==> src/rtl/cache_pkg.sv <==
// Shared cache definitions: data word and block geometry, the refill line
// type and the refill sequencer state encoding.
package cache_pkg;

  localparam int WORD_W      = 64;
  localparam int BLOCK_WORDS = 4;
  localparam int IDX_W       = $clog2(BLOCK_WORDS);
  localparam int LINE_W      = WORD_W * BLOCK_WORDS;

  typedef logic [LINE_W-1:0] line_t;

  typedef enum logic [1:0] {
    REFILL_IDLE  = 2'd0,
    REFILL_ISSUE = 2'd1,
    REFILL_DRAIN = 2'd2,
    REFILL_DONE  = 2'd3
  } refill_state_e;

  // Word slot inside a block reached by stepping 'count' words from 'start'
  function automatic logic [IDX_W-1:0] block_slot(input logic [IDX_W-1:0] start,
                                                  input logic [IDX_W-1:0] count);
    return start + count;
  endfunction

endpackage

==> src/rtl/refill_timer.sv <==
// Response watchdog for the refill unit. Counts cycles while enabled and
// flags 'expired' in the cycle whose clock edge brings the count to TIMEOUT,
// so the owner can react on that same edge.
module refill_timer #(
  parameter int TIMEOUT = 255
) (
  input  logic clock,
  input  logic reset,
  input  logic clear,
  input  logic enable,
  output logic expired
);

  localparam int              CNT_W    = $clog2(TIMEOUT + 1);
  localparam logic [CNT_W-1:0] LAST_CNT = CNT_W'(TIMEOUT - 1);

  logic [CNT_W-1:0] count_r;

  // Wait-cycle counter: cleared by the owner, advanced while waiting
  always_ff @(posedge clock) begin
    if (reset) begin
      count_r <= {CNT_W{1'b0}};
    end else if (clear) begin
      count_r <= {CNT_W{1'b0}};
    end else if (enable) begin
      count_r <= count_r + 1'b1;
    end else begin
      count_r <= count_r;
    end
  end

  assign expired = enable && !clear && (count_r == LAST_CNT);

endmodule

==> src/rtl/cache_refill_unit.sv <==
// Cache block refill unit: fetches BLOCK_WORDS words from main memory with up
// to BLOCK_WORDS reads in flight, assembles them into a line and pulses
// refill_valid, or pulses refill_error if memory stops answering.
// Build option: CRITICAL_WORD_FIRST_EN starts the fill at the missing word and
// wraps around the block; without it fills always start at the block base.
module cache_refill_unit #(
  parameter int WORD_W      = cache_pkg::WORD_W,
  parameter int ADDR_W      = 32,
  parameter int BLOCK_WORDS = cache_pkg::BLOCK_WORDS,
  parameter int TIMEOUT     = 255
) (
  input  logic                          clock,
  input  logic                          reset,
  input  logic                          refill_req,
  input  logic [ADDR_W-1:0]             refill_addr,
  output logic                          refill_busy,
  output logic                          refill_valid,
  output logic [WORD_W*BLOCK_WORDS-1:0] refill_line,
  output logic                          refill_error,
  output logic                          mem_req,
  output logic [ADDR_W-1:0]             mem_addr,
  input  logic                          mem_ready,
  input  logic                          mem_rvalid,
  input  logic [WORD_W-1:0]             mem_rdata
);

  import cache_pkg::*;

  localparam int                 IDX_BITS    = $clog2(BLOCK_WORDS);
  localparam int                 LINE_BITS   = WORD_W * BLOCK_WORDS;
  localparam logic [IDX_BITS:0]  LAST_CNT    = (IDX_BITS + 1)'(BLOCK_WORDS - 1);
  localparam logic [ADDR_W-1:0]  OFFSET_MASK = ADDR_W'(BLOCK_WORDS - 1);

  refill_state_e          state_r;
  logic [ADDR_W-1:0]      base_r;
  logic [IDX_BITS-1:0]    start_r;
  logic [IDX_BITS:0]      req_cnt_r;
  logic [IDX_BITS:0]      rsp_cnt_r;
  logic [LINE_BITS-1:0]   line_r;

  logic [ADDR_W-1:0]      base_s;
  logic [IDX_BITS-1:0]    start_s;
  logic [IDX_BITS-1:0]    req_idx_next_s;
  logic [IDX_BITS-1:0]    rsp_slot_s;
  logic                   active_s;
  logic                   req_accept_s;
  logic                   rsp_accept_s;
  logic                   last_req_s;
  logic                   last_rsp_s;
  logic                   outstanding_s;
  logic                   timer_clear_s;
  logic                   timer_expired_s;

`ifdef CRITICAL_WORD_FIRST_EN
  assign start_s = refill_addr[IDX_BITS-1:0];
`else
  assign start_s = {IDX_BITS{1'b0}};
`endif

  assign base_s         = refill_addr & ~OFFSET_MASK;
  assign active_s       = (state_r == REFILL_ISSUE) || (state_r == REFILL_DRAIN);
  assign req_accept_s   = (state_r == REFILL_ISSUE) && mem_req && mem_ready;
  assign rsp_accept_s   = active_s && mem_rvalid;
  assign last_req_s     = req_accept_s && (req_cnt_r == LAST_CNT);
  assign last_rsp_s     = rsp_accept_s && (rsp_cnt_r == LAST_CNT);
  assign req_idx_next_s = start_r + req_cnt_r[IDX_BITS-1:0] + 1'b1;
  assign rsp_slot_s     = block_slot(start_r, rsp_cnt_r[IDX_BITS-1:0]);
  // The watchdog only runs while a read is in flight; each returned beat or a
  // fresh refill restarts the wait.
  assign outstanding_s  = active_s && (req_cnt_r != rsp_cnt_r);
  assign timer_clear_s  = (state_r == REFILL_IDLE) || rsp_accept_s;
  assign refill_line    = line_r;

  refill_timer #(
    .TIMEOUT (TIMEOUT)
  ) u_timer (
    .clock   (clock),
    .reset   (reset),
    .clear   (timer_clear_s),
    .enable  (outstanding_s),
    .expired (timer_expired_s)
  );

  // Refill sequencer: state, counters, line assembly and registered outputs
  always_ff @(posedge clock) begin
    if (reset) begin
      state_r      <= REFILL_IDLE;
      base_r       <= {ADDR_W{1'b0}};
      start_r      <= {IDX_BITS{1'b0}};
      req_cnt_r    <= {(IDX_BITS + 1){1'b0}};
      rsp_cnt_r    <= {(IDX_BITS + 1){1'b0}};
      line_r       <= {LINE_BITS{1'b0}};
      refill_busy  <= 1'b0;
      refill_valid <= 1'b0;
      refill_error <= 1'b0;
      mem_req      <= 1'b0;
      mem_addr     <= {ADDR_W{1'b0}};
    end else begin
      case (state_r)
        REFILL_IDLE: begin
          refill_valid <= 1'b0;
          refill_error <= 1'b0;
          if (refill_req) begin
            state_r     <= REFILL_ISSUE;
            base_r      <= base_s;
            start_r     <= start_s;
            req_cnt_r   <= {(IDX_BITS + 1){1'b0}};
            rsp_cnt_r   <= {(IDX_BITS + 1){1'b0}};
            line_r      <= {LINE_BITS{1'b0}};
            refill_busy <= 1'b1;
            mem_req     <= 1'b1;
            mem_addr    <= base_s | ADDR_W'(start_s);
          end else begin
            state_r <= REFILL_IDLE;
          end
        end
        REFILL_ISSUE, REFILL_DRAIN: begin
          if (timer_expired_s) begin
            // Memory went silent: drop the partial line and report it
            state_r      <= REFILL_IDLE;
            line_r       <= {LINE_BITS{1'b0}};
            req_cnt_r    <= {(IDX_BITS + 1){1'b0}};
            rsp_cnt_r    <= {(IDX_BITS + 1){1'b0}};
            refill_busy  <= 1'b0;
            refill_error <= 1'b1;
            mem_req      <= 1'b0;
          end else begin
            if (rsp_accept_s) begin
              line_r[WORD_W*rsp_slot_s +: WORD_W] <= mem_rdata;
              rsp_cnt_r <= rsp_cnt_r + 1'b1;
            end
            if (req_accept_s) begin
              req_cnt_r <= req_cnt_r + 1'b1;
              mem_addr  <= base_r | ADDR_W'(req_idx_next_s);
              if (last_req_s) begin
                mem_req <= 1'b0;
                state_r <= REFILL_DRAIN;
              end
            end
            // The final beat wins even when the last request is accepted in
            // the same cycle (zero-latency memory skips DRAIN entirely).
            if (last_rsp_s) begin
              state_r      <= REFILL_DONE;
              mem_req      <= 1'b0;
              refill_valid <= 1'b1;
            end
          end
        end
        REFILL_DONE: begin
          state_r      <= REFILL_IDLE;
          refill_valid <= 1'b0;
          refill_busy  <= 1'b0;
          mem_req      <= 1'b0;
        end
        default: begin
          state_r      <= REFILL_IDLE;
          refill_busy  <= 1'b0;
          refill_valid <= 1'b0;
          refill_error <= 1'b0;
          mem_req      <= 1'b0;
        end
      endcase
    end
  end

endmodule

==> config.mk <==
export PLATFORM = ihp-sg13g2
export DESIGN_NAME = cache_refill_unit
export DESIGN_NICKNAME = d
export VERILOG_FILES = /design/src/rtl/cache_pkg.sv /design/src/rtl/refill_timer.sv /design/src/rtl/cache_refill_unit.sv
export SDC_FILE = /design/constraint.sdc
export NUM_CORES = 1
export LEC_CHECK = 0
export ABC_AREA = 1
export BUFFER_PORTS_ARGS = -buffer_cell sg13g2_buf_4
export CAP_MARGIN = 20
export CORE_MARGIN = 24
export CORE_UTILIZATION = 59
export DETAILED_ROUTE_END_ITERATION = 10
export PLACE_DENSITY = 0.92
export SETUP_SLACK_MARGIN = 0.05
export SLEW_MARGIN = 10
export SYNTH_ARGS = -nofsm -noshare
export SYNTH_HDL_FRONTEND = slang
export SYNTH_SLANG_ARGS = --single-unit
==> constraint.sdc <==
create_clock -name clock -period 2.9 [get_ports clock]
set_input_delay 0.58 -clock clock [delete_from_list [all_inputs] [get_ports clock]]
set_output_delay 0.58 -clock clock [all_outputs]
set_load 0.02 [all_outputs]
Word-level counts from Yosys, hierarchy flattened
Index checks and enable logic that the tools add are counted.
{ "totals": {"input_bits": 101, "output_inout_bits": 292, "wordCells": 95, "register_bits": 338} }
{ "classes": {"n_mux": 35, "n_eq_ne": 16, "bitwise": 1, "n_reduce_logical": 25, "addsub": 5, "shift": 2} }
{ "op_table": {"columns": ["operator", "count"], "rows": [
  ["2-to-1 mux 256 bit", 3],
  ["case mux 256 bit (2 select lines)", 1],
  ["bitwise mux 256 bit", 1],
  ["variable shift 64 x 34 -> 256 bit (first input constant)", 1],
  ["variable part select 64 x 34 -> 256 bit", 1],
  ["2-to-1 mux 32 bit", 3],
  ["case mux 32 bit (2 select lines)", 1],
  ["negation 8 -> 34 bit", 1],
  ["bitwise OR 32 x 2 -> 32 bit", 1],
  ["2-to-1 mux 3 bit", 5],
  ["case mux 3 bit (2 select lines)", 2],
  ["2-to-1 mux 1 bit", 10],
  ["inequality test 2 bit (second input constant)", 5],
  ["AND reduction 2 bit", 5],
  ["AND reduction 3 bit", 3],
  ["adder 8 x 1 -> 8 bit (second input constant)", 1],
  ["equality test 8 bit (second input constant)", 1],
  ["logical AND 1 bit", 8],
  ["2-to-1 mux 2 bit", 4],
  ["inequality test 4 bit (second input constant)", 2],
  ["adder 3 x 1 -> 3 bit (second input constant)", 2],
  ["equality test 3 x 2 -> 1 bit (second input constant)", 2],
  ["inequality test 3 bit (second input constant)", 2],
  ["case mux 1 bit (3 select lines)", 2],
  ["12 further kinds", 17]
]} }

Logic depth before layout (Yosys ltp)
Gate-level depths: netlist of the first run.
{ "depth": {"word_depth": 9, "mapped_depth": 14, "mapped_depth_nobuf": 11} }

Cells and area by module
A second synthesis of the first run with hierarchy kept.
{ "unflattened": {"hier_cells": 1726, "area_unflattened_um2": 27938.1} }
{ "by_module_without_submodules": {"columns": ["mod", "area_per_inst_um2", "seq_area_each_um2", "instances", "cells_per_inst"], "rows": [
  ["cache_refill_unit", 27165.1, 16166.3, 1, 1674],
  ["refill_timer", 772.9, 391.9, 1, 52]
]} }

Worst setup path before layout of the first run
No wires, ideal clock.
{ "synth_path": {"path_type": "input-to-reg", "startpoint": "in mem_rvalid", "endpoint": "reg line_r[146] (netlist: refill_line[146])", "stages": 10, "t_arrival_ps": 1331, "path_slack_ps": 1443, "path_buffers": 3, "required_time_ps": 2774, "setup_ps": 126, "path_cell_list": "nand2_2 > nand2_1 > nor2_2 > nand2_2 > a21oi_2 > buf_8 > buf_8 > buf_8 > nand3_1 > a21oi_1"} }
{ "synth_via": {"elab_chain_len": 7, "elab_cells_between_ends": 9, "classes_between": "1 x eq/ne; 2 x mux; 6 x reduce/logical"} }
{ "synth_lines": {"columns": ["element", "line", "text"], "rows": [
  ["start: declaration", "cache_refill_unit.sv:23", "input logic mem_rvalid,"],
  ["logical AND 1 bit (*)", "cache_refill_unit.sv:63", "assign rsp_accept_s = active_s && mem_rvalid;"],
  ["logical OR 1 bit", "cache_refill_unit.sv:71", "assign timer_clear_s = (state_r == REFILL_IDLE) || rsp_accept_s;"],
  ["zero test 1 bit", "refill_timer.sv:32", "assign expired = enable && !clear && (count_r == LAST_CNT);"],
  ["logical AND 1 bit (2 in series)", "refill_timer.sv:32", null],
  ["inequality test 3 bit (no source line) or 2-to-1 mux 256 bit (tied branches)", null, null],
  ["AND reduction 3 bit (no source line) or case mux 256 bit (2 select lines) (tied branches)", null, null],
  ["end signal: assignment", "cache_refill_unit.sv:92", "line_r <= {LINE_BITS{1'b0}};"],
  ["end signal: assignment", "cache_refill_unit.sv:109", "line_r <= {LINE_BITS{1'b0}};"],
  ["end signal: assignment", "cache_refill_unit.sv:121", "line_r <= {LINE_BITS{1'b0}};"],
  ["end: declaration", "cache_refill_unit.sv:39", "logic [LINE_BITS-1:0] line_r;"]
]} }
Mark *: on every way between the ends. The rest lies on a longest branch, timed or not.
A chain may end at the register's enable or synchronous reset.

Worst setup path after layout of the first run
{ "layout_path": {"startpoint": "reg u_timer.count_r[4]", "endpoint": "reg line_r[48] (netlist: refill_line[48])"} }
{ "layout_via": {"elab_chain_len": 4, "elab_cells_between_ends": 6, "classes_between": "2 x eq/ne; 2 x mux; 2 x reduce/logical"} }
{ "layout_lines": {"columns": ["element", "line", "text"], "rows": [
  ["start: declaration", "refill_timer.sv:17", "logic [CNT_W-1:0] count_r;"],
  ["start signal: assignment", "refill_timer.sv:22", "count_r <= {CNT_W{1'b0}};"],
  ["start signal: assignment", "refill_timer.sv:24", "count_r <= {CNT_W{1'b0}};"],
  ["start signal: assignment", "refill_timer.sv:26", "count_r <= count_r + 1'b1;"],
  ["equality test 8 bit (*)", "refill_timer.sv:32", null],
  ["logical AND 1 bit (*)", "refill_timer.sv:32", null],
  ["inequality test 3 bit (no source line) or 2-to-1 mux 256 bit (tied branches)", null, null],
  ["AND reduction 3 bit (no source line) or case mux 256 bit (2 select lines) (tied branches)", null, null]
]} }
Marked as above.

==> summary.txt, run 1 <==
GRT
  • Gr ovfl total: 0
  • Initial antenna violation count: 0
  • First-pass GRT wire length: 123000 um
  • Vias in the first global route: 15.5k
  • GRT Total Usage: 14.7%
  • Largest net degree at the start of global routing: 9

Flow run
  • Maxcap violations: 0

Setup path
  • R2R depth: 13
  • Startpoint Class: flop
  • Worst setup path class: reg -> reg
  • Crit. End Element: flop
  • Crit path DAT: 2440 ps
  • Crit-path max FO: 8
  • Worst Path Required: 3090 ps

STA
  • Worst-Margin Slew: 496 ps
  • Setup TNS: 0 ps
  • Clock skew: 9.22 ps
  • Slew Limit Headroom: 80.2%
  • Minimum clock period: 2250 ps
  • Max-fanout violation count: 0
  • RSZ-0062 raised after global routing: false
  • Max Clk Rate: 0.444 GHz
  • Hold slack: 288 ps
  • Final hold vios: 0
  • Max-slew violations: 0
  • Period Utilization, post-route: 77.7%
  • Final worst slack: 646 ps
  • Final setup fails: 0

Synthesis
  • Post-Synthesis Cells: 1747
  • Synth top area share: 56.4%
  • Synth warn: 1
  • Synth top area cells: dfrbpq_1, a21oi_1, nand3_1, nand2_1, buf_8
  • Netlist cell types: 27
  • Ys flop type: dfrbpq_1
  • Syn_area_per_cell: 16.8 um^2
  • Mapped cell area: 29400 um^2
  • Yosys reg bits: 338
  • Post-synthesis sequential area ratio: 56.4%
  • Leading area contributor after synthesis: dfrbpq_1

Clock network
  • Hold buffer count at cts: 0
  • H-tree lvl count: 3
  • Clk sinks: 338
  • CTS buffer count: 52
  • Clk root buf: buf_8
  • Clock Latency Late Sink: 320 ps
  • Clock buffer depth: 3
  • CTS clk-pin slew, worst paths: 30 ps
  • CTS-repair resized insts: 0
  • CTS tree: built
  • Setup Fix Bufs, Post-CTS: 0

Place
  • Routability congestion estimate: 0.618
  • Port Buf Inserts: 390
  • Dpl hpwl: 64300 um
  • Pre-CTS setup slack: 501 ps

Floorplan
  • Die span in y: 271 um
  • Initial core utilization: 60.2%
  • FP Rows: 58
  • Total core area: 48800 um^2
  • # Taps: 0
  • IO Pins: 393
  • Die area: 73500 um^2
  • Die Wd: 271 um

Finish
  • Commonest non-fill, non-tap cell in the layout: buf_4
  • Antenna Diode Count: 0
  • Nets@finish: 2697
  • Commonest cells after routing, fill and taps aside: buf_4, a21oi_1, dfrbpq_1, tiehi, nand2_1
  • Area delta synth->final: 34.4%
  • Fill cells: 1668
  • Layout cell share with drive strength beyond 1: 19.6%
  • Final core utilization: 80.9%

Routing
  • WL final: 84500 um
  • Post-DR vias/cell: 6.17
  • Iter 0 DRT Violations: 1268
  • Antenna-violating nets left: 0
  • Via count: 16.1k
  • Routed len/inst: 32.5 um
  • Drt drc: 0
  • First-pass iteration count of the detailed router: 5

Pwr
  • Switch Pwr: 2.86 mW
  • Clock power share: 31.8%
  • Peak VDD IR: 9.88 mV
  • Sw Ratio: 22.3%
  • Sequential share of power: 52.9%
  • P_int: 9.94 mW
  • Logic gate share of total power: 15.3%
  • Static Leak: 930 nW
  • Pwr per Cell Area: 324 nW/um^2

Hold path
  • Hold crit path type: reg -> reg
  • Worst Hold Depth: 2

Status
  • Status: finished clean
[kinds of logic (layout without fill, tap and decap cells)]
logic type,count (synthesis),count (layout),share of synthesized area [%]
compound gates,429,429,13.3
xor+xnor,7,7,0.346
other cells,1,338,0.0247
flops,338,338,56.4
simple gates,702,702,20.8
buf+inv,270,786,9.20
[synthesized netlist by cell type (4+ instances only)]
cell type / number
dfrbpq_1: 338
nor3_1: 34
inv_1: 111
nand3_1: 263
nand2_2: 9
xnor2_1: 6
nor2_1: 50
buf_1: 81
buf_4: 22
a21oi_1: 363
nor3_2: 42
buf_2: 8
nor2_2: 4
buf_8: 47
o21ai_1: 63
nand2_1: 286
nor2b_1: 5
[worst paths after layout]
check / end / start / slack [ps]
worst min register to register: base_r[16] / base_r[16] / 290
worst max register to register: refill_line[48] / u_timer.count_r[4] / 650
worst min-delay path: base_r[16] / base_r[16] / 290
worst max-delay path: refill_line[48] / u_timer.count_r[4] / 650
[routing by layer]
metal   GRT usage (%)  vias to the layer above  routed length [um]
Metal1              -                     7527                   -
Metal2           37.6                     7546               42400
Metal3           21.8                      952               35500
Metal4           1.31                       26                6380
Metal5              0                        -                 223
[through the flow]
stage,instances,power [mW],cell area [um^2]
after floorplan,2084,8.18,31800
after global placement,2542,8.61,37000
after detailed placement,2542,8.68,37000
after CTS,2600,12.7,39500
after global routing,2600,13.1,39500
final,2600,12.8,39500
[power by group through the flow]
| stage | Sequential [mW] | Combinational, mW | Clock [mW] |
|---|---|---|---|
| 2_1_floorplan | 6.91 | 1.27 | 0 |
| 3_3_place_gp | 6.81 | 1.79 | 0 |
| 3_5_place_dp | 6.82 | 1.86 | 0 |
| 4_1_cts | 6.78 | 1.91 | 4.07 |
| 5_1_grt | 6.79 | 2.10 | 4.23 |
| 6_report | 6.78 | 1.95 | 4.07 |
[layout make-up]
class	count	area, um^2	area share [%]
Timing Repair Buffer	616	7310	18.5
Sequential cell	338	16600	41.9
Inverter	112	615	1.56
Multi-Input combinational cell	1138	10100	25.6
Clock buffer	58	2430	6.17
Tie cell	338	2450	6.21
[registers in the layout (all words and copies together) (netlist names)]
name and cells:
refill_line 256, mem_addr 32, base_r 30, u_timer.count_r 8, req_cnt_r 3, rsp_cnt_r 3, state_r 2, mem_req 1
refill_busy 1, refill_error 1, refill_valid 1
[critical path, stage by stage (launching register included)]
cell and delay [ps]:
dfrbpq_1 220, nand2_2 90, nor3_2 130, nand2_1 110
nor2_2 90, nand2_2 90, a21oi_2 220, buf_2 200
buf_1 180, buf_1 190, buf_1 160, buf_1 180
nand3_1 140, a21oi_1 120
Note: power is estimated with default switching activity, not from simulation.
==> run 2, diff against run 1 <==
--- a/config.mk
+++ b/config.mk
@@ -5,13 +5,13 @@
 export SDC_FILE = /design/constraint.sdc
 export NUM_CORES = 1
 export LEC_CHECK = 0
-export ABC_AREA = 1
+export ABC_AREA = 0
 export BUFFER_PORTS_ARGS = -buffer_cell sg13g2_buf_4
 export CAP_MARGIN = 20
 export CORE_MARGIN = 24
-export CORE_UTILIZATION = 59
+export CORE_UTILIZATION = 55
 export DETAILED_ROUTE_END_ITERATION = 10
-export PLACE_DENSITY = 0.92
+export PLACE_DENSITY = 0.87
 export SETUP_SLACK_MARGIN = 0.05
 export SLEW_MARGIN = 10
 export SYNTH_ARGS = -nofsm -noshare
==> constraint.sdc (replaced) <==
create_clock -name clock -period 2.2 [get_ports clock]
set_input_delay 0.44 -clock clock [delete_from_list [all_inputs] [get_ports clock]]
set_output_delay 0.44 -clock clock [all_outputs]
set_load 0.02 [all_outputs]
==> run 2 against run 1 <==
Compared with the run above:
- clock-buffer cell count unchanged
- die area is 4.2% higher
- final cell count fell by 3.1%
- utilization fell by 4.5 points
- largest cell class unchanged
- largest power group unchanged
==> summary.txt, run 2 <==
Status
  • Status: finished clean

Pwr
  • Static Leak: 1060 nW
  • Pwr per Cell Area: 379 nW/um^2
  • P_int: 12.3 mW
  • Tot Pwr: 14.8 mW
  • Clock power share: 36.2%
  • Switch Pwr: 2.43 mW
  • Sw Ratio: 16.5%
  • Logic gate share of total power: 6.1%
  • Peak VDD IR: 13.2 mV
  • Sequential share of power: 57.7%

Clock network
  • Clk root buf: buf_8
  • CTS buffer count: 52
  • Clk sinks: 338
  • CTS tree: built
  • Clock Latency Late Sink: 320 ps
  • Clock buffer depth: 3
  • H-tree lvl count: 3
  • CTS clk-pin slew, worst paths: 30 ps
  • Setup Fix Bufs, Post-CTS: 0
  • Hold buffer count at cts: 0
  • CTS-repair resized insts: 0

Routing
  • First-pass iteration count of the detailed router: 5
  • Post-DR vias/cell: 5.70
  • Iter 0 DRT Violations: 1010
  • WL final: 75200 um
  • Drt drc: 0
  • Routed len/inst: 29.9 um
  • Antenna-violating nets left: 0
  • Via count: 14.4k

Floorplan
  • Die area: 76600 um^2
  • Die Wd: 277 um
  • # Taps: 0
  • Total core area: 51000 um^2
  • IO Pins: 393
  • Die span in y: 277 um
  • FP Rows: 59
  • Initial core utilization: 56.5%

Synthesis
  • Top post-synthesis cells by count: nand2_1, dfrbpq_1, o21ai_1
  • Ys flop type: dfrbpq_1
  • Mapped cell area: 28800 um^2
  • Netlist cell types: 32
  • Post-Synthesis Cells: 1652
  • Synth warn: 1
  • Count leader, synth: nand2_1
  • Synth top area share: 57.5%
  • Synth top area cells: dfrbpq_1, nand2_1, o21ai_1, a21oi_1, buf_16
  • Syn_area_per_cell: 17.4 um^2
  • Post-synthesis sequential area ratio: 57.5%
  • Yosys reg bits: 338
  • Leading area contributor after synthesis: dfrbpq_1

STA
  • Final setup fails: 0
  • Setup TNS: 0 ps
  • Max-slew violations: 0
  • Slew Limit Headroom: 80.4%
  • Max Clk Rate: 0.520 GHz
  • RSZ-0062 raised after global routing: false
  • Period Utilization, post-route: 87.3%
  • Max-fanout violation count: 0
  • Clock skew: 12.5 ps
  • Worst-Margin Slew: 490 ps
  • Minimum clock period: 1920 ps
  • Final hold vios: 0

GRT
  • Gr ovfl total: 0
  • Largest net degree at the start of global routing: 9
  • GRT Total Usage: 12.6%
  • Initial antenna violation count: 0
  • Vias in the first global route: 14.5k
  • First-pass GRT wire length: 111000 um

Setup path
  • Crit path DAT: 2110 ps
  • Worst Path Required: 2390 ps
  • Startpoint Class: flop
  • Crit. End Element: flop
  • Crit-path max FO: 8
  • R2R depth: 7
  • Worst setup path class: reg -> reg

Finish
  • Area delta synth->final: 35.1%
  • Nets@finish: 2617
  • Finished Cell Area: 38900 um^2
  • Layout cell share with drive strength beyond 1: 18.8%
  • Max reg flops: 256
  • Commonest non-fill, non-tap cell in the layout: nand2_1
  • Antenna Diode Count: 0
  • Fill cells: 2083
  • Commonest cells after routing, fill and taps aside: nand2_1, buf_4, dfrbpq_1, tiehi, o21ai_1
  • Multi-input combinational cell area: 10000 um^2
  • Area occupied by registers: 16600 um^2
  • Final core utilization: 76.4%

Place
  • Area after DPL: 36500 um^2
  • Port Buf Inserts: 390
  • Routability congestion estimate: 0.603
  • Dpl hpwl: 60700 um

Flow run
  • Maxcap violations: 0

Hold path
  • Hold crit path type: reg -> reg
  • Worst Hold Depth: 2
run 2: cell types whose count changed after synthesis, sizes merged, moves of 8 or more:
| cell | before | now |
|---|---|---|
| inv | 112 | 10 |
| mux2 | 0 | 30 |
| nor2 | 54 | 17 |
| a21oi | 365 | 142 |
| xor2 | 1 | 9 |
| nand3 | 263 | 11 |
| nor3 | 76 | 62 |
| o21ai | 63 | 263 |
| nand2 | 295 | 519 |
| buf | 158 | 144 |
| nor2b | 5 | 67 |
run 2: path summary, 6_finish.rpt:
check / startpoint / endpoint / slack, ps
min reg2reg: mem_addr[15] / mem_addr[15] / 300
min: mem_addr[15] / mem_addr[15] / 300
max reg2reg: u_timer.count_r[3] / refill_line[93] / 280
max: u_timer.count_r[3] / refill_line[93] / 280
run 2: critical path: stages (launching register included):
cell and delay, ps:
dfrbpq_1 220, nand4_1 250, nor3_2 190, nand3_1 350, a21oi_2 250, buf_2 190, buf_1 220, o21ai_1 120
run 2: final cells by class:
cell class              count  area share, %
flip-flops and latches    338           42.6
multi-input cells        1159           25.7
repair buffers            617           19.0
tie cells                 338           6.30
clock buffers              58           6.26
inverters                  10          0.140
run 2: power by group through the flow:
stage | sequential [mW] | clock (mW) | combinational [mW]
global route | 8.51 | 5.58 | 0.991
finish | 8.51 | 5.34 | 0.907
CTS | 8.51 | 5.36 | 0.890
global placement | 8.57 | 0 | 0.859
floorplan | 8.61 | 0 | 0.591
detailed placement | 8.58 | 0 | 0.882
run 2: stage by stage:
stage                     instances  setup slack (ps)  hold slack, ps
final                          2520               279             296
after global routing           2520              99.7             262
after CTS                      2520               267             263
after detailed placement       2462               221             287
after global placement         2462               303             284
after floorplan                1989               874             277
run 2: cell families (layout without fill, tap and decap cells):
logic type | after synthesis | count (layout) | synth area share [%]
AND/OR/NAND/NOR | 705 | 705 | 19.1
AO/OA/AOI/OAI | 411 | 411 | 13.1
flip-flops | 338 | 338 | 57.5
buffers and inverters | 154 | 685 | 7.69
multiplexers | 30 | 30 | 1.89
XOR/XNOR | 13 | 13 | 0.655
other | 1 | 338 | 0.0252
run 2: per-layer routing:
| metal | GRT usage [%] | share of wire (%) | wire length [um] | vias up |
|---|---|---|---|---|
| Metal2 | 32.3 | 53 | 39700 | 6691 |
| Metal4 | 0.581 | 4.9 | 3680 | 10 |
| Metal1 | - | - | - | 7163 |
| Metal3 | 19.0 | 42 | 31800 | 502 |
| Metal5 | 0 | 0.048 | 36 | - |
==> run 3, diff against run 2 <==
==> constraint.sdc (replaced) <==
create_clock -name clock -period 2.1 [get_ports clock]
set_input_delay 0.42 -clock clock [delete_from_list [all_inputs] [get_ports clock]]
set_output_delay 0.42 -clock clock [all_outputs]
set_load 0.02 [all_outputs]
==> run 3 against run 2 <==
Compared with the run above:
- setup slack worse by 93 ps
- hold slack worse by 21 ps
- sequential power rose by 4.7%
- utilization rose by 0.16 points
- critical path type unchanged
- largest cell class unchanged
- largest power group unchanged
==> summary.txt, run 3 (same netlist as run 2, synthesis figures left out) <==
GRT
  • Initial antenna violation count: 0
  • First-pass GRT wire length: 111000 um
  • GRT Total Usage: 12.5%
  • Largest net degree at the start of global routing: 9
  • Gr ovfl total: 0
  • Vias in the first global route: 14.6k

Finish
  • Finished Cell Area: 39000 um^2
  • Area occupied by registers: 16600 um^2
  • Nets@finish: 2623
  • Layout cell share with drive strength beyond 1: 19.2%
  • Area delta synth->final: 35.4%
  • Commonest cells after routing, fill and taps aside: nand2_1, buf_4, dfrbpq_1, tiehi, o21ai_1
  • Fill cells: 2044
  • Commonest non-fill, non-tap cell in the layout: nand2_1
  • Antenna Diode Count: 0
  • Max reg flops: 256
  • Multi-input combinational cell area: 10000 um^2

Setup path
  • Crit path DAT: 2100 ps
  • Worst Path Required: 2280 ps
  • Crit. End Element: flop
  • Reg2reg setup slack: 190 ps
  • Worst setup path class: reg -> reg
  • Crit-path max FO: 8
  • Delay-heaviest family, CP: simple AND/OR/NAND/NOR gates
  • Startpoint Class: flop
  • Crit-path slowest cell: nand3_1
  • FF-to-FF Start: u_timer.count_r[4]
  • R2R depth: 7
  • Worst path bufs/invs: 2
  • Critical path, cell by cell: nand4_1 -> nor3_2 -> nand3_1 -> a21oi_2 -> buf_2 -> buf_1 -> o21ai_1
  • CP max stage delay: 360 ps
  • Reg2reg end: refill_line[93]

Hold path
  • Worst Hold Depth: 3
  • WHS Endpoint: base_r[9]
  • Hold crit path type: in -> reg
  • Worst hold path startpoint: refill_addr[9]

Place
  • Dpl hpwl: 61000 um
  • Routability congestion estimate: 0.596
  • Area after DPL: 36600 um^2
  • Port Buf Inserts: 390

STA
  • Final setup fails: 0
  • Max-fanout violation count: 0
  • RSZ-0062 raised after global routing: false
  • Period Utilization, post-route: 91.2%
  • Final hold vios: 0
  • Minimum clock period: 1910 ps
  • Setup TNS: 0 ps
  • Slew Limit Headroom: 81.9%
  • Max Clk Rate: 0.522 GHz
  • Worst-Margin Slew: 453 ps
  • Max-slew violations: 0
  • Clock skew: 8.25 ps

Floorplan
  • Total core area: 51000 um^2
  • FP Rows: 59
  • IO Pins: 393
  • # Taps: 0
  • Die area: 76600 um^2
  • Die Wd: 277 um
  • Initial core utilization: 56.5%
  • Die span in y: 277 um

Pwr
  • Pwr per Cell Area: 396 nW/um^2
  • Static Leak: 1070 nW
  • Peak VDD IR: 12.4 mV

Flow run
  • Maxcap violations: 0

Clock network
  • Clock buffer depth: 3
  • Clock Latency Late Sink: 320 ps
  • Clk root buf: buf_8
  • Clk sinks: 338
  • CTS buffer count: 52
  • CTS clk-pin slew, worst paths: 30 ps
  • CTS-repair resized insts: 0
  • CTS tree: built
  • Setup Fix Bufs, Post-CTS: 0
  • H-tree lvl count: 3
  • Hold buffer count at cts: 0

Routing
  • Routed len/inst: 29.7 um
  • Post-DR vias/cell: 5.73
  • Iter 0 DRT Violations: 1000
  • WL final: 74900 um
  • Via count: 14.5k
  • Antenna-violating nets left: 0
  • First-pass iteration count of the detailed router: 5
  • Drt drc: 0

Status
  • Status: finished clean
-- run 3: changes by cell type in the layout (fill, tap and decap cells not counted), sizes merged --
cell | previous run | this run
buf | 675 | 681
-- run 3: layout make-up --
cell class,instances,share of cell area [%]
Multi-Input combinational cell,1159,25.7
Sequential cell,338,42.5
Clock buffer,58,6.24
Timing Repair Buffer,623,19.2
Inverter,10,0.140
Tie cell,338,6.29
-- run 3: where the power goes --
group	switching (mW)	internal (mW)
combinational	0.596	0.359
sequential	0.0453	8.87
clock	1.89	3.68
-- run 3: per-stage QoR --
step | power (mW) | utilization, % | std cells | hold slack (ps) | worst slack [ps]
floorplan | 9.64 | - | 1989 | 277 | 794
global placement | 9.88 | 71.7 | 2468 | 285 | 247
detailed placement | 9.91 | 71.7 | 2468 | 289 | 188
CTS | 15.4 | 76.5 | 2526 | 238 | 209
global route | 15.8 | 76.5 | 2526 | 232 | 74.1
finish | 15.4 | 76.5 | 2526 | 274 | 186
-- run 3: metal layers --
| layer | up-vias | GRT usage [%] | wire, um |
|---|---|---|---|
| Metal1 | 7182 | - | - |
| Metal2 | 6804 | 32.1 | 39900 |
| Metal3 | 474 | 18.8 | 31600 |
| Metal4 | 4 | 0.620 | 3420 |
| Metal5 | - | 0 | 52 |
-- run 3: worst register-to-register path, delay by kind of cell (launching register included) --
kind | cells | stage delay, ps
compound gates | 2 | 340
buf+inv | 2 | 420
flops | 1 | 210
simple gates | 3 | 800
-- run 3: worst max path at each step --
| stage | cells past startpoint | startpoint | slack [ps] | to |
|---|---|---|---|---|
| 2_1_floorplan | 9 | mem_rvalid | 790 | refill_line[10] |
| 3_3_place_gp | 8 | mem_rvalid | 250 | refill_line[95] |
| 3_5_place_dp | 8 | mem_rvalid | 190 | refill_line[96] |
| 4_1_cts | 8 | req_cnt_r[0] | 210 | refill_line[235] |
| 5_1_grt | 7 | u_timer.count_r[4] | 70 | refill_line[97] |
| 6_report | 7 | u_timer.count_r[4] | 190 | refill_line[93] |
